### src/rtl/dcache_pkg.sv
// Shared types and AXI constants for the data-cache writeback engine.
// The cache geometry (CACHE_B = log2 of line bytes) fixes the default line size.
package dcache_pkg;

  localparam int CACHE_B    = 4;
  localparam int LINE_WORDS = 2 ** (CACHE_B - 2);

  localparam logic [1:0] BURST_INCR = 2'b01;
  localparam logic [2:0] SIZE_WORD  = 3'b010;
  localparam logic [1:0] RESP_OKAY  = 2'b00;

  typedef enum logic [1:0] {
    IDLE = 2'd0,
    ADDR = 2'd1,
    DATA = 2'd2,
    RESP = 2'd3
  } wb_state_t;

endpackage

### src/rtl/dcache_writeback_if.sv
// Bundle of the cache-side writeback request and the AXI write channels.
// Modport master is the writeback engine (AXI master); slave is its environment.
interface dcache_writeback_if #(
  parameter int LINE_WORDS = 4,
  parameter int ADDR_WIDTH = 32
);

  // Every channel transfers on a rising clk edge where its valid and ready are
  // both high; a valid, once raised, holds its payload until that transfer.
  logic                         wb_req;
  logic [ADDR_WIDTH-1:0]        wb_addr;
  logic [LINE_WORDS*32-1:0]     wb_line;
  logic                         wb_ready;
  logic                         wb_done;
  logic                         wb_err;

  logic [ADDR_WIDTH-1:0]        awaddr;
  logic [7:0]                   awlen;
  logic [2:0]                   awsize;
  logic [1:0]                   awburst;
  logic                         awvalid;
  logic                         awready;

  logic [31:0]                  wdata;
  logic [3:0]                   wstrb;
  logic                         wlast;
  logic                         wvalid;
  logic                         wready;

  logic [1:0]                   bresp;
  logic                         bvalid;
  logic                         bready;

  modport master (
    input  wb_req, wb_addr, wb_line, awready, wready, bresp, bvalid,
    output wb_ready, wb_done, wb_err,
    output awaddr, awlen, awsize, awburst, awvalid,
    output wdata, wstrb, wlast, wvalid, bready
  );

  modport slave (
    output wb_req, wb_addr, wb_line, awready, wready, bresp, bvalid,
    input  wb_ready, wb_done, wb_err,
    input  awaddr, awlen, awsize, awburst, awvalid,
    input  wdata, wstrb, wlast, wvalid, bready
  );

endinterface

### src/rtl/dcache_writeback.sv
// Writes one captured dirty cache line to memory as a single AXI INCR burst.
// All AXI outputs decode from registered state only, so no ready/valid input reaches an output.
module dcache_writeback #(
  parameter int LINE_WORDS = dcache_pkg::LINE_WORDS,
  parameter int ADDR_WIDTH = 32
) (
  input  logic                  clk,
  input  logic                  reset,
  dcache_writeback_if.master    bus,
  output dcache_pkg::wb_state_t dbg_state
);

  import dcache_pkg::*;

  localparam int BEAT_W = (LINE_WORDS > 1) ? $clog2(LINE_WORDS) : 1;
  localparam logic [BEAT_W-1:0]     LAST_BEAT = BEAT_W'(LINE_WORDS - 1);
  localparam logic [ADDR_WIDTH-1:0] OFFS_MASK = ADDR_WIDTH'(LINE_WORDS * 4 - 1);

  wb_state_t                state_q, state_d;
  logic [BEAT_W-1:0]        beat_q;
  logic [ADDR_WIDTH-1:0]    addr_q;
  logic [LINE_WORDS*32-1:0] line_q;
  logic                     done_q;
  logic                     err_q;

  logic accept, aw_hs, w_hs, b_hs;

  assign accept = bus.wb_req  & bus.wb_ready;
  assign aw_hs  = bus.awvalid & bus.awready;
  assign w_hs   = bus.wvalid  & bus.wready;
  assign b_hs   = bus.bvalid  & bus.bready;

  always_ff @(posedge clk or posedge reset) begin
    if (reset) state_q <= IDLE;
    else       state_q <= state_d;
  end

  always_comb begin
    state_d = state_q;
    case (state_q)
      IDLE:    if (accept) state_d = ADDR;
      ADDR:    if (aw_hs) state_d = DATA;
      DATA:    if (w_hs && bus.wlast) state_d = RESP;
      RESP:    if (b_hs) state_d = IDLE;
      default: state_d = IDLE;
    endcase
  end

  // Line and address are snapshotted at acceptance; the cache may reuse the way afterwards.
  always_ff @(posedge clk or posedge reset) begin
    if (reset) begin
      beat_q <= '0;
      addr_q <= '0;
      line_q <= '0;
      done_q <= 1'b0;
      err_q  <= 1'b0;
    end else begin
      if (accept) begin
        addr_q <= bus.wb_addr & ~OFFS_MASK;
        line_q <= bus.wb_line;
        beat_q <= '0;
      end else if (w_hs) begin
        beat_q <= beat_q + 1'b1;
      end
      done_q <= b_hs;
      err_q  <= b_hs && (bus.bresp != RESP_OKAY);
    end
  end

  assign bus.wb_ready = (state_q == IDLE);
  assign bus.wb_done  = done_q;
  assign bus.wb_err   = err_q;

  assign bus.awaddr   = addr_q;
  assign bus.awlen    = 8'(LINE_WORDS - 1);
  assign bus.awsize   = SIZE_WORD;
  assign bus.awburst  = BURST_INCR;
  assign bus.awvalid  = (state_q == ADDR);

  assign bus.wdata    = line_q[32*beat_q +: 32];
  assign bus.wstrb    = 4'hF;
  assign bus.wlast    = (state_q == DATA) && (beat_q == LAST_BEAT);
  assign bus.wvalid   = (state_q == DATA);

  assign bus.bready   = (state_q == RESP);

  assign dbg_state    = state_q;

endmodule

### src/flat_wrapper.sv
// flat-port wrapper written by rule: the top's interface ports become plain ports
module dcache_writeback_flat import dcache_pkg::*;
#(
  parameter int LINE_WORDS = dcache_pkg::LINE_WORDS,
  parameter int ADDR_WIDTH = 32
)
  (clk, reset, dbg_state, bus_wb_req, bus_wb_addr, bus_wb_line, bus_awready, bus_wready, bus_bresp, bus_bvalid, bus_wb_ready, bus_wb_done, bus_wb_err, bus_awaddr, bus_awlen, bus_awsize, bus_awburst, bus_awvalid, bus_wdata, bus_wstrb, bus_wlast, bus_wvalid, bus_bready);
  dcache_writeback_if #(.LINE_WORDS(LINE_WORDS), .ADDR_WIDTH(ADDR_WIDTH)) bus_i ();
  input  logic clk;
  input  logic reset;
  output dcache_pkg::wb_state_t dbg_state;
  input wire logic [$bits(bus_i.wb_req)-1:0] bus_wb_req;
  input wire logic [$bits(bus_i.wb_addr)-1:0] bus_wb_addr;
  input wire logic [$bits(bus_i.wb_line)-1:0] bus_wb_line;
  input wire logic [$bits(bus_i.awready)-1:0] bus_awready;
  input wire logic [$bits(bus_i.wready)-1:0] bus_wready;
  input wire logic [$bits(bus_i.bresp)-1:0] bus_bresp;
  input wire logic [$bits(bus_i.bvalid)-1:0] bus_bvalid;
  output wire logic [$bits(bus_i.wb_ready)-1:0] bus_wb_ready;
  output wire logic [$bits(bus_i.wb_done)-1:0] bus_wb_done;
  output wire logic [$bits(bus_i.wb_err)-1:0] bus_wb_err;
  output wire logic [$bits(bus_i.awaddr)-1:0] bus_awaddr;
  output wire logic [$bits(bus_i.awlen)-1:0] bus_awlen;
  output wire logic [$bits(bus_i.awsize)-1:0] bus_awsize;
  output wire logic [$bits(bus_i.awburst)-1:0] bus_awburst;
  output wire logic [$bits(bus_i.awvalid)-1:0] bus_awvalid;
  output wire logic [$bits(bus_i.wdata)-1:0] bus_wdata;
  output wire logic [$bits(bus_i.wstrb)-1:0] bus_wstrb;
  output wire logic [$bits(bus_i.wlast)-1:0] bus_wlast;
  output wire logic [$bits(bus_i.wvalid)-1:0] bus_wvalid;
  output wire logic [$bits(bus_i.bready)-1:0] bus_bready;
  assign bus_i.wb_req = bus_wb_req;
  assign bus_i.wb_addr = bus_wb_addr;
  assign bus_i.wb_line = bus_wb_line;
  assign bus_i.awready = bus_awready;
  assign bus_i.wready = bus_wready;
  assign bus_i.bresp = bus_bresp;
  assign bus_i.bvalid = bus_bvalid;
  assign bus_wb_ready = bus_i.wb_ready;
  assign bus_wb_done = bus_i.wb_done;
  assign bus_wb_err = bus_i.wb_err;
  assign bus_awaddr = bus_i.awaddr;
  assign bus_awlen = bus_i.awlen;
  assign bus_awsize = bus_i.awsize;
  assign bus_awburst = bus_i.awburst;
  assign bus_awvalid = bus_i.awvalid;
  assign bus_wdata = bus_i.wdata;
  assign bus_wstrb = bus_i.wstrb;
  assign bus_wlast = bus_i.wlast;
  assign bus_wvalid = bus_i.wvalid;
  assign bus_bready = bus_i.bready;
  dcache_writeback #(.LINE_WORDS(LINE_WORDS), .ADDR_WIDTH(ADDR_WIDTH)) u_core (.clk(clk), .reset(reset), .bus(bus_i), .dbg_state(dbg_state));
endmodule
### config.mk
export PLATFORM = asap7
export DESIGN_NAME = dcache_writeback_flat
export DESIGN_NICKNAME = d
export VERILOG_FILES = /design/src/rtl/dcache_pkg.sv /design/src/rtl/dcache_writeback_if.sv /design/src/rtl/dcache_writeback.sv /design/src/flat_wrapper.sv
export SDC_FILE = /design/constraint.sdc
export NUM_CORES = 1
export LEC_CHECK = 0
export BUFFER_PORTS_ARGS = -buffer_cell BUFx2_ASAP7_75t_R
export CORE_MARGIN = 1
export CORE_UTILIZATION = 54
export CORNER = BC
export CTS_BUF_LIST = BUFx16f_ASAP7_75t_R
export CTS_CLUSTER_SIZE = 25
export DETAILED_ROUTE_END_ITERATION = 16
export HOLD_SLACK_MARGIN = 3.0
export PLACE_DENSITY_LB_ADDON = 0.25
export SLEW_MARGIN = 20
export SYNTH_ARGS = -nofsm -noshare
export SYNTH_HDL_FRONTEND = slang
export SYNTH_SLANG_ARGS = --single-unit
### constraint.sdc
# times in ps, capacitances in fF
create_clock -name clk -period 380 [get_ports clk]
set_clock_uncertainty 15 [all_clocks]
set_input_delay 38 -clock clk [delete_from_list [all_inputs] [get_ports clk]]
set_output_delay 38 -clock clk [all_outputs]
set_load 2 [all_outputs]
==> results of run 1 <==
==> routing by layer <==
| layer | wire [µm] | track usage (%) |
|---|---|---|
| M2 | 948 | 27.95 |
| M3 | 1458 | 25.37 |
| M4 | 435 | 4.654 |
| M5 | 129 | 4.232 |
| M6 | 0 | 0 |
| M7 | 0 | 0 |
==> through the flow <==
stage	instance area (µm²)	total power, mW	hold slack (ps)	setup slack [ps]
2_1_floorplan	127.0	2.913	27.30	22.73
3_3_place_gp	141.7	3.216	32.28	102.4
3_5_place_dp	141.7	3.236	32.44	101.3
4_1_cts	168.4	4.049	-9.671	50.11
5_1_grt	171.5	4.198	2.752	37.10
6_report	171.5	4.082	-1.671	46.85
==> flip-flops by register name, summed over array words and instances (netlist names) <==
register            flops
u_core.bus.wb_err       1
u_core.bus.awaddr      28
u_core.dbg_state        2
u_core.line_q         128
u_core.bus.wb_done      1
u_core.beat_q           2
==> kinds of logic (layout without fill, tap and decap cells) <==
kind of cell	after synthesis	after routing	synth area share, %
compound gates	316	316	26.77
other cells	2	183	0.07347
buf+inv	152	646	8.424
flops	162	162	51.57
xor+xnor	2	2	0.2694
simple gates	174	174	12.89
==> final timing paths <==
kind / startpoint / endpoint / slack [ps] / depth (start not counted)
worst max-delay path: u_core.beat_q[0]$_DFFE_PP0P_ / bus_wdata[17] / 47 / 4
worst min-delay path: reset / u_core.bus.awaddr[6]$_DFFE_PP0P_ / -2 / 3
worst max register to register: u_core.dbg_state[0]$_DFFE_PP0P_ / u_core.line_q[58]$_DFFE_PP0P_ / 101 / 4
worst min register to register: u_core.line_q[34]$_DFFE_PP0P_ / u_core.line_q[34]$_DFFE_PP0P_ / 33 / 2
max in group asynchronous: reset / u_core.line_q[38]$_DFFE_PP0P_ / 238 / 4
min in group clk: bus_wb_line[28] / u_core.line_q[28]$_DFFE_PP0P_ / 3 / 3
==> synthesized netlist by cell type, drive strengths merged, types with 3 or more instances <==
cell type  count  area share [%]
AND2           6            0.49
AO21          92             6.8
BUF           84             5.9
DFFASRHQN    162              52
INV           68             2.5
NAND2        129             9.5
NOR2           3            0.22
OA21         158              14
OA211         32             3.1
OAI21         32             3.1
OR2           32             2.4
==> placed cells by master (no fill, tap or decap), types with 13 or more instances in the layout <==
cell	instances
OR2x2	32
AO21x1	92
BUFx2	534
NAND2x1	128
TIELOx1	13
BUFx16f	17
OA211x2	32
INVx1	66
TIEHIx1	170
OA21x2	158
DFFASRHQNx1	162
OAI21x1	32
==> layout make-up <==
type / instances / area [µm²]
clock buffer: 17 / 5.453
clock inverter: 15 / 2.304
fill: 899 / 44.22
inverter: 68 / 3.018
multi-input combinational: 492 / 47.55
sequential: 162 / 61.41
tap: 108 / 3.149
tie: 183 / 8.004
timing repair buffer: 546 / 40.62
==> worst reg2reg max path: stages (launching register included) <==
cell and delay [ps]:
DFFASRHQNx1 61, AND2x4 25, NAND2x2 47, BUFx6f 43
OA21x2 70
==> power groups by stage <==
stage | Clock [mW] | Sequential, mW | Combinational [mW]
finish | 0.753 | 1.34 | 1.99
global placement | 0 | 1.34 | 1.87
floorplan | 0 | 1.33 | 1.59
CTS | 0.757 | 1.33 | 1.96
detailed placement | 0 | 1.35 | 1.89
global route | 0.775 | 1.35 | 2.07
==> results.md, run 1 <==
- Clock network power share: a little under a fifth
- Row count: 54
- PostCTS Resize Cnt: 0
- Fin crit share: just under 90%
- Largest net degree at the start of global routing: 88
- Violated checks: hold timing
- Core ar.: ~220 µm²
- Async SR Flop Fraction: 100.0%
- # nets final: about 1.6k
- Global-route wire length before repair: 4.675 mm
- Total global-route track usage: around an eighth
- Vias in the first global route: between 9k and 10k
- CTS Root Buffer Type: BUFx16f
- Buf/Inv on CP: 2
- RSZ-0062 raised after global routing: false
- Final ANT Viol Nets: 0
- Final count of pins violating max slew: 0
- H-tree level count: 4
- Via density: ~6.5
- CTS tree: done
- Critical Setup Path Class: reg -> out
- Mean Syn Cell Area: around 0.15 µm²
- Power Internal: between 2 and 3 mW
- Switching power: between 1 and 1.5 mW
- Hold WC Path Type: in -> async
- Number of CTS-inserted buffers: 17
- Startpoint Class: flop
- Final Hold Viols: 1
- Wire per inst: roughly 1.9 µm
- Sequential area share after synthesis: slightly above 50%
- Yosys reg bits: around 160
- Register clock-pin slew on the reported worst setup and hold paths: ~14 ps
- Switching Fraction: between 30% and 40%
- Synth Instances: 808
- Hold Buf Count CTS: 259
- Post-Layout Cell Count: about 1.6k
- Worst-Margin Slew: 182.7 ps
- Worst path required time: about 330 ps
- GR Overflow Total: 0
- CP endpoint kind: output port
- Drc violations: 0
- GPL Wtd Cong: ~0.56
- Fmax: between 3000 and 4000 MHz
- Drt pass-1 iters: 4
- Synth warnings: 1
- Setup_tns: 0 ps
- Sink Count: 162
- Horiz. Die Dim: around 17 µm
- Netlist cell types: 25
- Combinational power share: 48.8%
- Slew margin rel.: a little over two fifths
- Critical Path AT: ~280 ps
- Worst path cell trace: INVx2 -> OAI21x1 -> AO21x1 -> BUFx2
- Delay of the slowest cell on the worst path: 82 ps
- Cell family with most CP delay: buffers and inverters
- Routed WL: between 2 and 3 mm
- Pwr Density: between 20000 and 25000 nW/µm²
- Sequential Power Share: roughly 33%
- Longest Clk Path Bufs: 2
- Buffers on Ports: approximately 230
- Placed cells: roughly 1.3k
- Share of layout cells above drive strength 1: a little over half
- Max cap viols: 0
- Post-layout min period: 333.1 ps
- Crit-path max FO: 33
- Via count: 10.29k
- Setup Viol. Count Final: 0
- Area growth from synthesis to layout: 44.03%
- Final Util: around four fifths
- ANT cells: 0
- Post CTS Setup Buffer Count: 0
- Crit path max-delay cell type: DFFASRHQNx1
- Die Y: roughly 17 µm
- Hold WS: -1.671 ps
- Maximum VDD drop: around 7.5 mV
- I/O pin cnt: ~260
- Syn Std Cell Area: about 120 µm²
- P_leak: about 87 nW
- Worst-skew pair later-pin latency: just under 50 ps
- DIE AREA: 283.9 µm²
- DRT iter0 DRCs: between 200 and 300
- Initial Util: between 50% and 60%
- HPWL Detailed: ~1.7 mm
- Status: finished with violations
- Main synth FF type: DFFASRHQNx1
Power figures use the tool's default switching activity.
==> inputs of run 2 (changes only) <==
RECOVER_POWER = 25   (was default)
==> run 2 against run 1 <==
The flow finishes with violations (capacitance limit, slew limit). Worst hold slack improved by 5.1 ps. Sequential power about the same. Die area unchanged. Non-clock buffer count stayed put. Power is essentially flat. Clock power hardly changed. Routed wire length increased by 0.27%. Critical path type unchanged.
==> results.md, run 2 (same netlist as run 1, synthesis figures left out) <==
- Hold WC Path Type: in -> reg
- # nets final: 1638 (unchanged)
- Drt pass-1 iters: 6 (+2)
- Share of layout cells above drive strength 1: 54.62% (-0.067 points)
- Slew margin rel.: -29.24% (-72 points)
- Via count: 10.32k (+0.32%)
- Largest register FFs: 128 (unchanged)
- Total global-route track usage: 12.63% (unchanged)
- Core ar.: 215.7 µm² (unchanged)
- Status: finished with violations
- I/O pin cnt: 258 (unchanged)
- ANT cells: 0 (unchanged)
- FF/Latch Area: 61.41 µm² (unchanged)
- Row count: 54 (unchanged)
- Longest Clk Path Bufs: 2 (unchanged)
- Final count of pins violating max slew: 62 (+62)
- Maximum VDD drop: 7.468 mV (about the same)
- Sink Count: 162 (unchanged)
- Violated checks: capacitance limit, slew limit
- Buffers on Ports: 232 (unchanged)
- CP endpoint kind: output port
- GPL Wtd Cong: 0.5609 (unchanged)
- Horiz. Die Dim: 16.85 µm (unchanged)
- Post-layout min period: 333.6 ps (+0.4606 ps)
- Most common cell after layout, fill and taps aside: BUFx2
- Cell family with most CP delay: buffers and inverters
- Pwr Density: 23840 nW/µm² (+0.16%)
- Register clock-pin slew on the reported worst setup and hold paths: 10 ps (-4 ps)
- Vias in the first global route: 9809 (unchanged)
- Hold Buf Count CTS: 259 (unchanged)
- Worst-skew pair later-pin latency: 49 ps (about the same)
- Final Hold Viols: 0 (-1)
- Via density: 6.488 (+0.32%)
- Fillers: 905 (+0.67%)
- DIE AREA: 283.9 µm² (unchanged)
- H-tree level count: 4 (unchanged)
- Setup Viol. Count Final: 0 (unchanged)
- Fin crit share: 87.79% (+0.12 points)
- Initial Util: 55.20% (unchanged)
- RSZ-0062 raised after global routing: false
- Buf/Inv on CP: 2 (unchanged)
- CTS tree: done
- Post CTS Setup Buffer Count: 0 (unchanged)
- Most frequent cells in the layout: BUFx2, TIEHIx1, DFFASRHQNx1
- Critical Setup Path Class: reg -> out
- Largest net degree at the start of global routing: 88 (unchanged)
- Crit path max-delay cell type: DFFASRHQNx1
- Area growth from synthesis to layout: 43.87%
- CTS Root Buffer Type: BUFx16f
- Wire per inst: 1.873 µm (+0.27%)
- Die Y: 16.85 µm (unchanged)
- PostCTS Resize Cnt: 0 (unchanged)
- Fmax: 2998 MHz (-0.14%)
- Delay of the slowest cell on the worst path: 82 ps (about the same)
- Final ANT Viol Nets: 0 (unchanged)
- Startpoint Class: flop
- Worst path cell trace: INVx2 -> OAI21x1 -> AO21x1 -> BUFx2
- HPWL Detailed: 1.742 mm (unchanged)
- Drc violations: 0 (unchanged)
- Worst-Margin Slew: 413.6 ps (+230.9 ps)
- Max cap viols: 1 (+1)
- Setup_tns: 0 ps (unchanged)
- Register name with the most flops: u_core.line_q
- GR Overflow Total: 0 (unchanged)
- Number of CTS-inserted buffers: 17 (unchanged)
- Multi-input logic area: 47.55 µm² (unchanged)
- Worst path required time: 327 ps (about the same)
- Routed WL: 2.980 mm (+0.27%)
- Crit-path max FO: 33 (unchanged)
- DRT iter0 DRCs: 334 (+13%)
- Global-route wire length before repair: 4.675 mm (unchanged)
- P_leak: 86.66 nW (-0.26%)
- Power, Total: 4.084 mW (about the same)
- Critical Path AT: 281 ps (about the same)
run 2: changes by cell type in the layout (fill, tap and decap cells not counted):
cell / previous run / this run
BUFx2: 534 / 537
BUFx6f: 5 / 3
INVx3: 2 / 1
BUFx3: 6 / 5
INVx1: 66 / 67
run 2: power breakdown:
group | internal (mW) | switching [mW] | total (mW) | leakage (nW)
combinational | 1.08 | 0.917 | 1.99 | 60.0
sequential | 1.13 | 0.207 | 1.34 | 20.0
clock | 0.437 | 0.316 | 0.753 | 6.73
run 2: worst min-delay path, delay by kind of cell:
| family | cells | cell delay [ps] |
|---|---|---|
| buffers and inverters | 2 | 23 |
| AOI/OAI and AO/OA | 1 | 16 |
run 2: per-stage QoR:
stage | hold slack (ps) | util [%] | instance area (µm²) | instances | setup WS (ps)
floorplan | 27.30 | - | 127.0 | 989 | 22.73
global placement | 32.28 | 65.70 | 141.7 | 1257 | 102.4
detailed placement | 32.44 | 65.70 | 141.7 | 1257 | 101.3
CTS | -9.671 | 78.05 | 168.4 | 1548 | 50.11
global route | 2.752 | 79.41 | 171.3 | 1591 | 37.10
finish | 3.409 | 79.41 | 171.3 | 1591 | 46.39
run 2: layout make-up:
class	instances	share of cell area [%]
inverters	68	1.745
well taps	108	1.838
multi-input cells	492	27.75
clock inverters	15	1.345
clock buffers	17	3.183
flip-flops and latches	162	35.85
repair buffers	546	23.62
tie cells	183	4.672
run 2: worst paths after layout:
| kind | from | end | slack (ps) | cells past startpoint |
|---|---|---|---|---|
| max | u_core.beat_q[0]$_DFFE_PP0P_ | bus_wdata[17] | 46 | 4 |
| min | bus_wb_line[28] | u_core.line_q[28]$_DFFE_PP0P_ | 3 | 3 |
| max reg2reg | u_core.dbg_state[0]$_DFFE_PP0P_ | u_core.line_q[58]$_DFFE_PP0P_ | 101 | 5 |
| min reg2reg | u_core.line_q[34]$_DFFE_PP0P_ | u_core.line_q[34]$_DFFE_PP0P_ | 33 | 2 |
| max in group asynchronous | reset | u_core.line_q[34]$_DFFE_PP0P_ | 87 | 4 |
| min in group asynchronous | reset | u_core.bus.awaddr[6]$_DFFE_PP0P_ | 61 | 3 |
run 2: metal layers:
metal	track usage, %	wire [µm]	up-vias
M1	-	-	3777
M2	27.95	946	5482
M3	25.37	1465	915
M4	4.654	438	149
M5	4.232	129	0
M6	0	0	0
M7	0	0	-
==> inputs of run 3 (changes only) <==
CELL_PAD_IN_SITES_DETAIL_PLACEMENT = 2   (was default)
CELL_PAD_IN_SITES_GLOBAL_PLACEMENT = 2   (was default)
CORE_UTILIZATION = 35   (was 54)
SLEW_MARGIN = 25   (was 20)
==> run 3 against run 2 <==
The flow still finishes with violations (capacitance limit, slew limit). Utilization down 28 points. Critical path depth unchanged. First-iteration DRC count down 44%. Worst setup slack worse by 10 ps. Global-route usage down 1.4 points. Fmax down 2.9%. Non-clock buffer count up 28. Power up 1.3%. Sequential cell count unchanged. Die area up 47%. Sequential power about the same. Critical path type unchanged.
==> results.md, run 3 (same netlist as run 1, synthesis figures left out) <==
- Core ar.: 338.1 µm² (+57%)
- CP endpoint kind: output port
- DRT iter0 DRCs: 186 (-44%)
- Worst path cell trace: BUFx6f -> OA211x2 -> AO21x1 -> BUFx2
- Longest Clk Path Bufs: 2 (unchanged)
- Crit path max-delay cell type: OA211x2
- P_leak: 87.84 nW (+1.4%)
- CTS Root Buffer Type: BUFx16f
- Switching Fraction: 35.99% (+0.74 points)
- Critical Path AT: 291 ps (+10 ps)
- Worst-Margin Slew: 483.8 ps (+70.18 ps)
- GPL Wtd Cong: 0.5437 (-3.1%)
- Global-route wire length before repair: 5.783 mm (+24%)
- Placed cells: 1293 (+2.9%)
- Fin crit share: 90.41% (+2.6 points)
- Row count: 68 (+26%)
- Final count of pins violating max slew: 70 (+13%)
- Drt pass-1 iters: 4 (-2)
- Fmax: 2911 MHz (-2.9%)
- Worst path required time: 327 ps (about the same)
- Final Util: 51.23% (-28 points)
- Worst r2r src: u_core.dbg_state[0]$_DFFE_PP0P_
- Via count: 10.47k (+1.4%)
- Initial Util: 35.22% (-20 points)
- Largest net degree at the start of global routing: 99 (+13%)
- Sink Count: 162 (unchanged)
- Reg2Reg Setup Slack: 111 ps (+10 ps)
- Buf/Inv on CP: 2 (unchanged)
- Crit-path max FO: 98 (+200%)
- Die Y: 20.44 µm (+21%)
- Hold Startpoint: bus_wb_addr[8]
- Area growth from synthesis to layout: 45.46%
- Share of layout cells above drive strength 1: 55.46% (+0.84 points)
- ANT cells: 0 (unchanged)
- Register name with the most flops: u_core.line_q
- Final Hold Viols: 0 (unchanged)
- Largest register FFs: 128 (unchanged)
- Pwr Density: 23890 nW/µm² (+0.22%)
- Routed WL: 4.017 mm (+35%)
- Layout Cell Area excl Fill: 173.2 µm² (+1.1%)
- # nets final: 1666 (+1.7%)
- Placed inst area: 143.0 µm² (+0.91%)
- Worst Hold Path Cells: 4 (+1)
- Post-Layout Cell Count: 1647 (+3.5%)
- Number of CTS-inserted buffers: 17 (unchanged)
- Buffers on Ports: 232 (unchanged)
- Final ANT Viol Nets: 0 (unchanged)
- Switching power: 1.490 mW (+3.5%)
- Critical Setup Path Class: reg -> out
- Clock network power share: 17.9% (-0.5 points)
- Worst hold path endpoint: u_core.bus.awaddr[8]$_DFFE_PP0P_
- Hold WS: 7.001 ps (+3.593 ps)
- Post-layout min period: 343.6 ps (+9.957 ps)
- Most common cell after layout, fill and taps aside: BUFx2
- RSZ-0062 raised after global routing: false
- Maximum VDD drop: 7.437 mV (-0.41%)
- Wire per inst: 2.439 µm (+30%)
- Power Internal: 2.649 mW (+0.16%)
- Status: finished with violations
- Via density: 6.356 (-2.0%)
- H-tree level count: 4 (unchanged)
- Delay of the slowest cell on the worst path: 58 ps (-24 ps)
- HPWL Detailed: 2.085 mm (+20%)
- Reg2reg path depth: 4 (-1)
- Setup_tns: 0 ps (unchanged)
- CTS tree: done
- RR Endpoint: u_core.line_q[43]$_DFFE_PP0P_
- Register clock-pin slew on the reported worst setup and hold paths: 12 ps (+2 ps)
- Combinational power share: 49.8% (+1.0 points)
- Horiz. Die Dim: 20.44 µm (+21%)
- GR Overflow Total: 0 (unchanged)
- DIE AREA: 418.0 µm² (+47%)
- Drc violations: 0 (unchanged)
- Worst-skew pair later-pin latency: 54 ps (+6 ps)
- PostCTS Resize Cnt: 0 (unchanged)
- Total global-route track usage: 11.20% (-1.4 points)
- Sequential Power Share: 32.4% (-0.4 points)
- Hold WC Path Type: in -> reg
- Startpoint Class: flop
- Fillers: 2397 (+160%)
- I/O pin cnt: 258 (unchanged)
- Violated checks: capacitance limit, slew limit
- Cell family with most CP delay: compound AO/OA/AOI/OAI gates
- Slew margin rel.: -51.17% (-22 points)
- Max cap viols: 1 (unchanged)
- Setup Viol. Count Final: 0 (unchanged)
- Most frequent cells in the layout: BUFx2, TIEHIx1, DFFASRHQNx1
- Vias in the first global route: 10.37k (+5.7%)
## run 3: power groups by stage
stage | clock (mW) | combinational, mW | sequential (mW)
floorplan | 0 | 1.59 | 1.33
global placement | 0 | 1.92 | 1.33
detailed placement | 0 | 1.94 | 1.34
CTS | 0.742 | 2.01 | 1.33
global route | 0.766 | 2.15 | 1.36
finish | 0.740 | 2.06 | 1.34
## run 3: worst max-delay path by stage
| stage | startpoint | endpoint | slack, ps | cells after the start |
|---|---|---|---|---|
| 5_1_grt | u_core.beat_q[0]$_DFFE_PP0P_ | bus_wdata[10] | 39 | 4 |
| 6_report | u_core.beat_q[0]$_DFFE_PP0P_ | bus_wdata[13] | 36 | 4 |
| 4_1_cts | u_core.beat_q[1]$_DFFE_PP0P_ | bus_wdata[19] | 67 | 4 |
| 3_5_place_dp | u_core.beat_q[1]$_DFFE_PP0P_ | bus_wdata[19] | 120 | 4 |
| 3_3_place_gp | u_core.beat_q[1]$_DFFE_PP0P_ | bus_wdata[14] | 120 | 4 |
| 2_1_floorplan | reset | u_core.beat_q[0]$_DFFE_PP0P_ | 23 | 1 |
## run 3: what timing repair did
item	in CTS	in global routing
setup buffers	0	0
hold buffers	267	55
hold endpoints to repair	160	31
## run 3: final cells by class
cell class                      count  area (µm²)  share of cell area, %
Sequential cell                   162       61.41                  35.45
Multi-Input combinational cell    492       47.55                  27.45
Timing Repair Buffer              574       42.46                  24.51
Tie cell                          183       8.004                  4.621
Clock buffer                       17       5.453                  3.148
Tap cell                          136       3.966                  2.290
Inverter                           68       2.989                  1.726
Clock inverter                     15       1.385                 0.7997
## run 3: metrics by stage
| stage | setup slack, ps | power [mW] |
|---|---|---|
| floorplan | 22.73 | 2.913 |
| global placement | 119.8 | 3.256 |
| detailed placement | 120.1 | 3.275 |
| CTS | 66.78 | 4.077 |
| global route | 39.50 | 4.272 |
| finish | 36.43 | 4.139 |
## run 3: worst register-to-register path, delay by kind of cell (launching register included)
| family | cells | stage delay, ps |
|---|---|---|
| AOI/OAI and AO/OA | 1 | 27 |
| and+or+nand+nor | 2 | 75 |
| buffers and inverters | 1 | 69 |
| DFF | 1 | 63 |
## run 3: layer usage
layer / vias up / GRT usage (%) / wire [µm]
M5: 0 / 2.765 / 138
M2: 5858 / 23.27 / 1419
M1: 3833 / - / -
M4: 155 / 4.446 / 375
M6: 0 / 0 / 0
M7: - / 0 / 0
M3: 622 / 24.07 / 2083
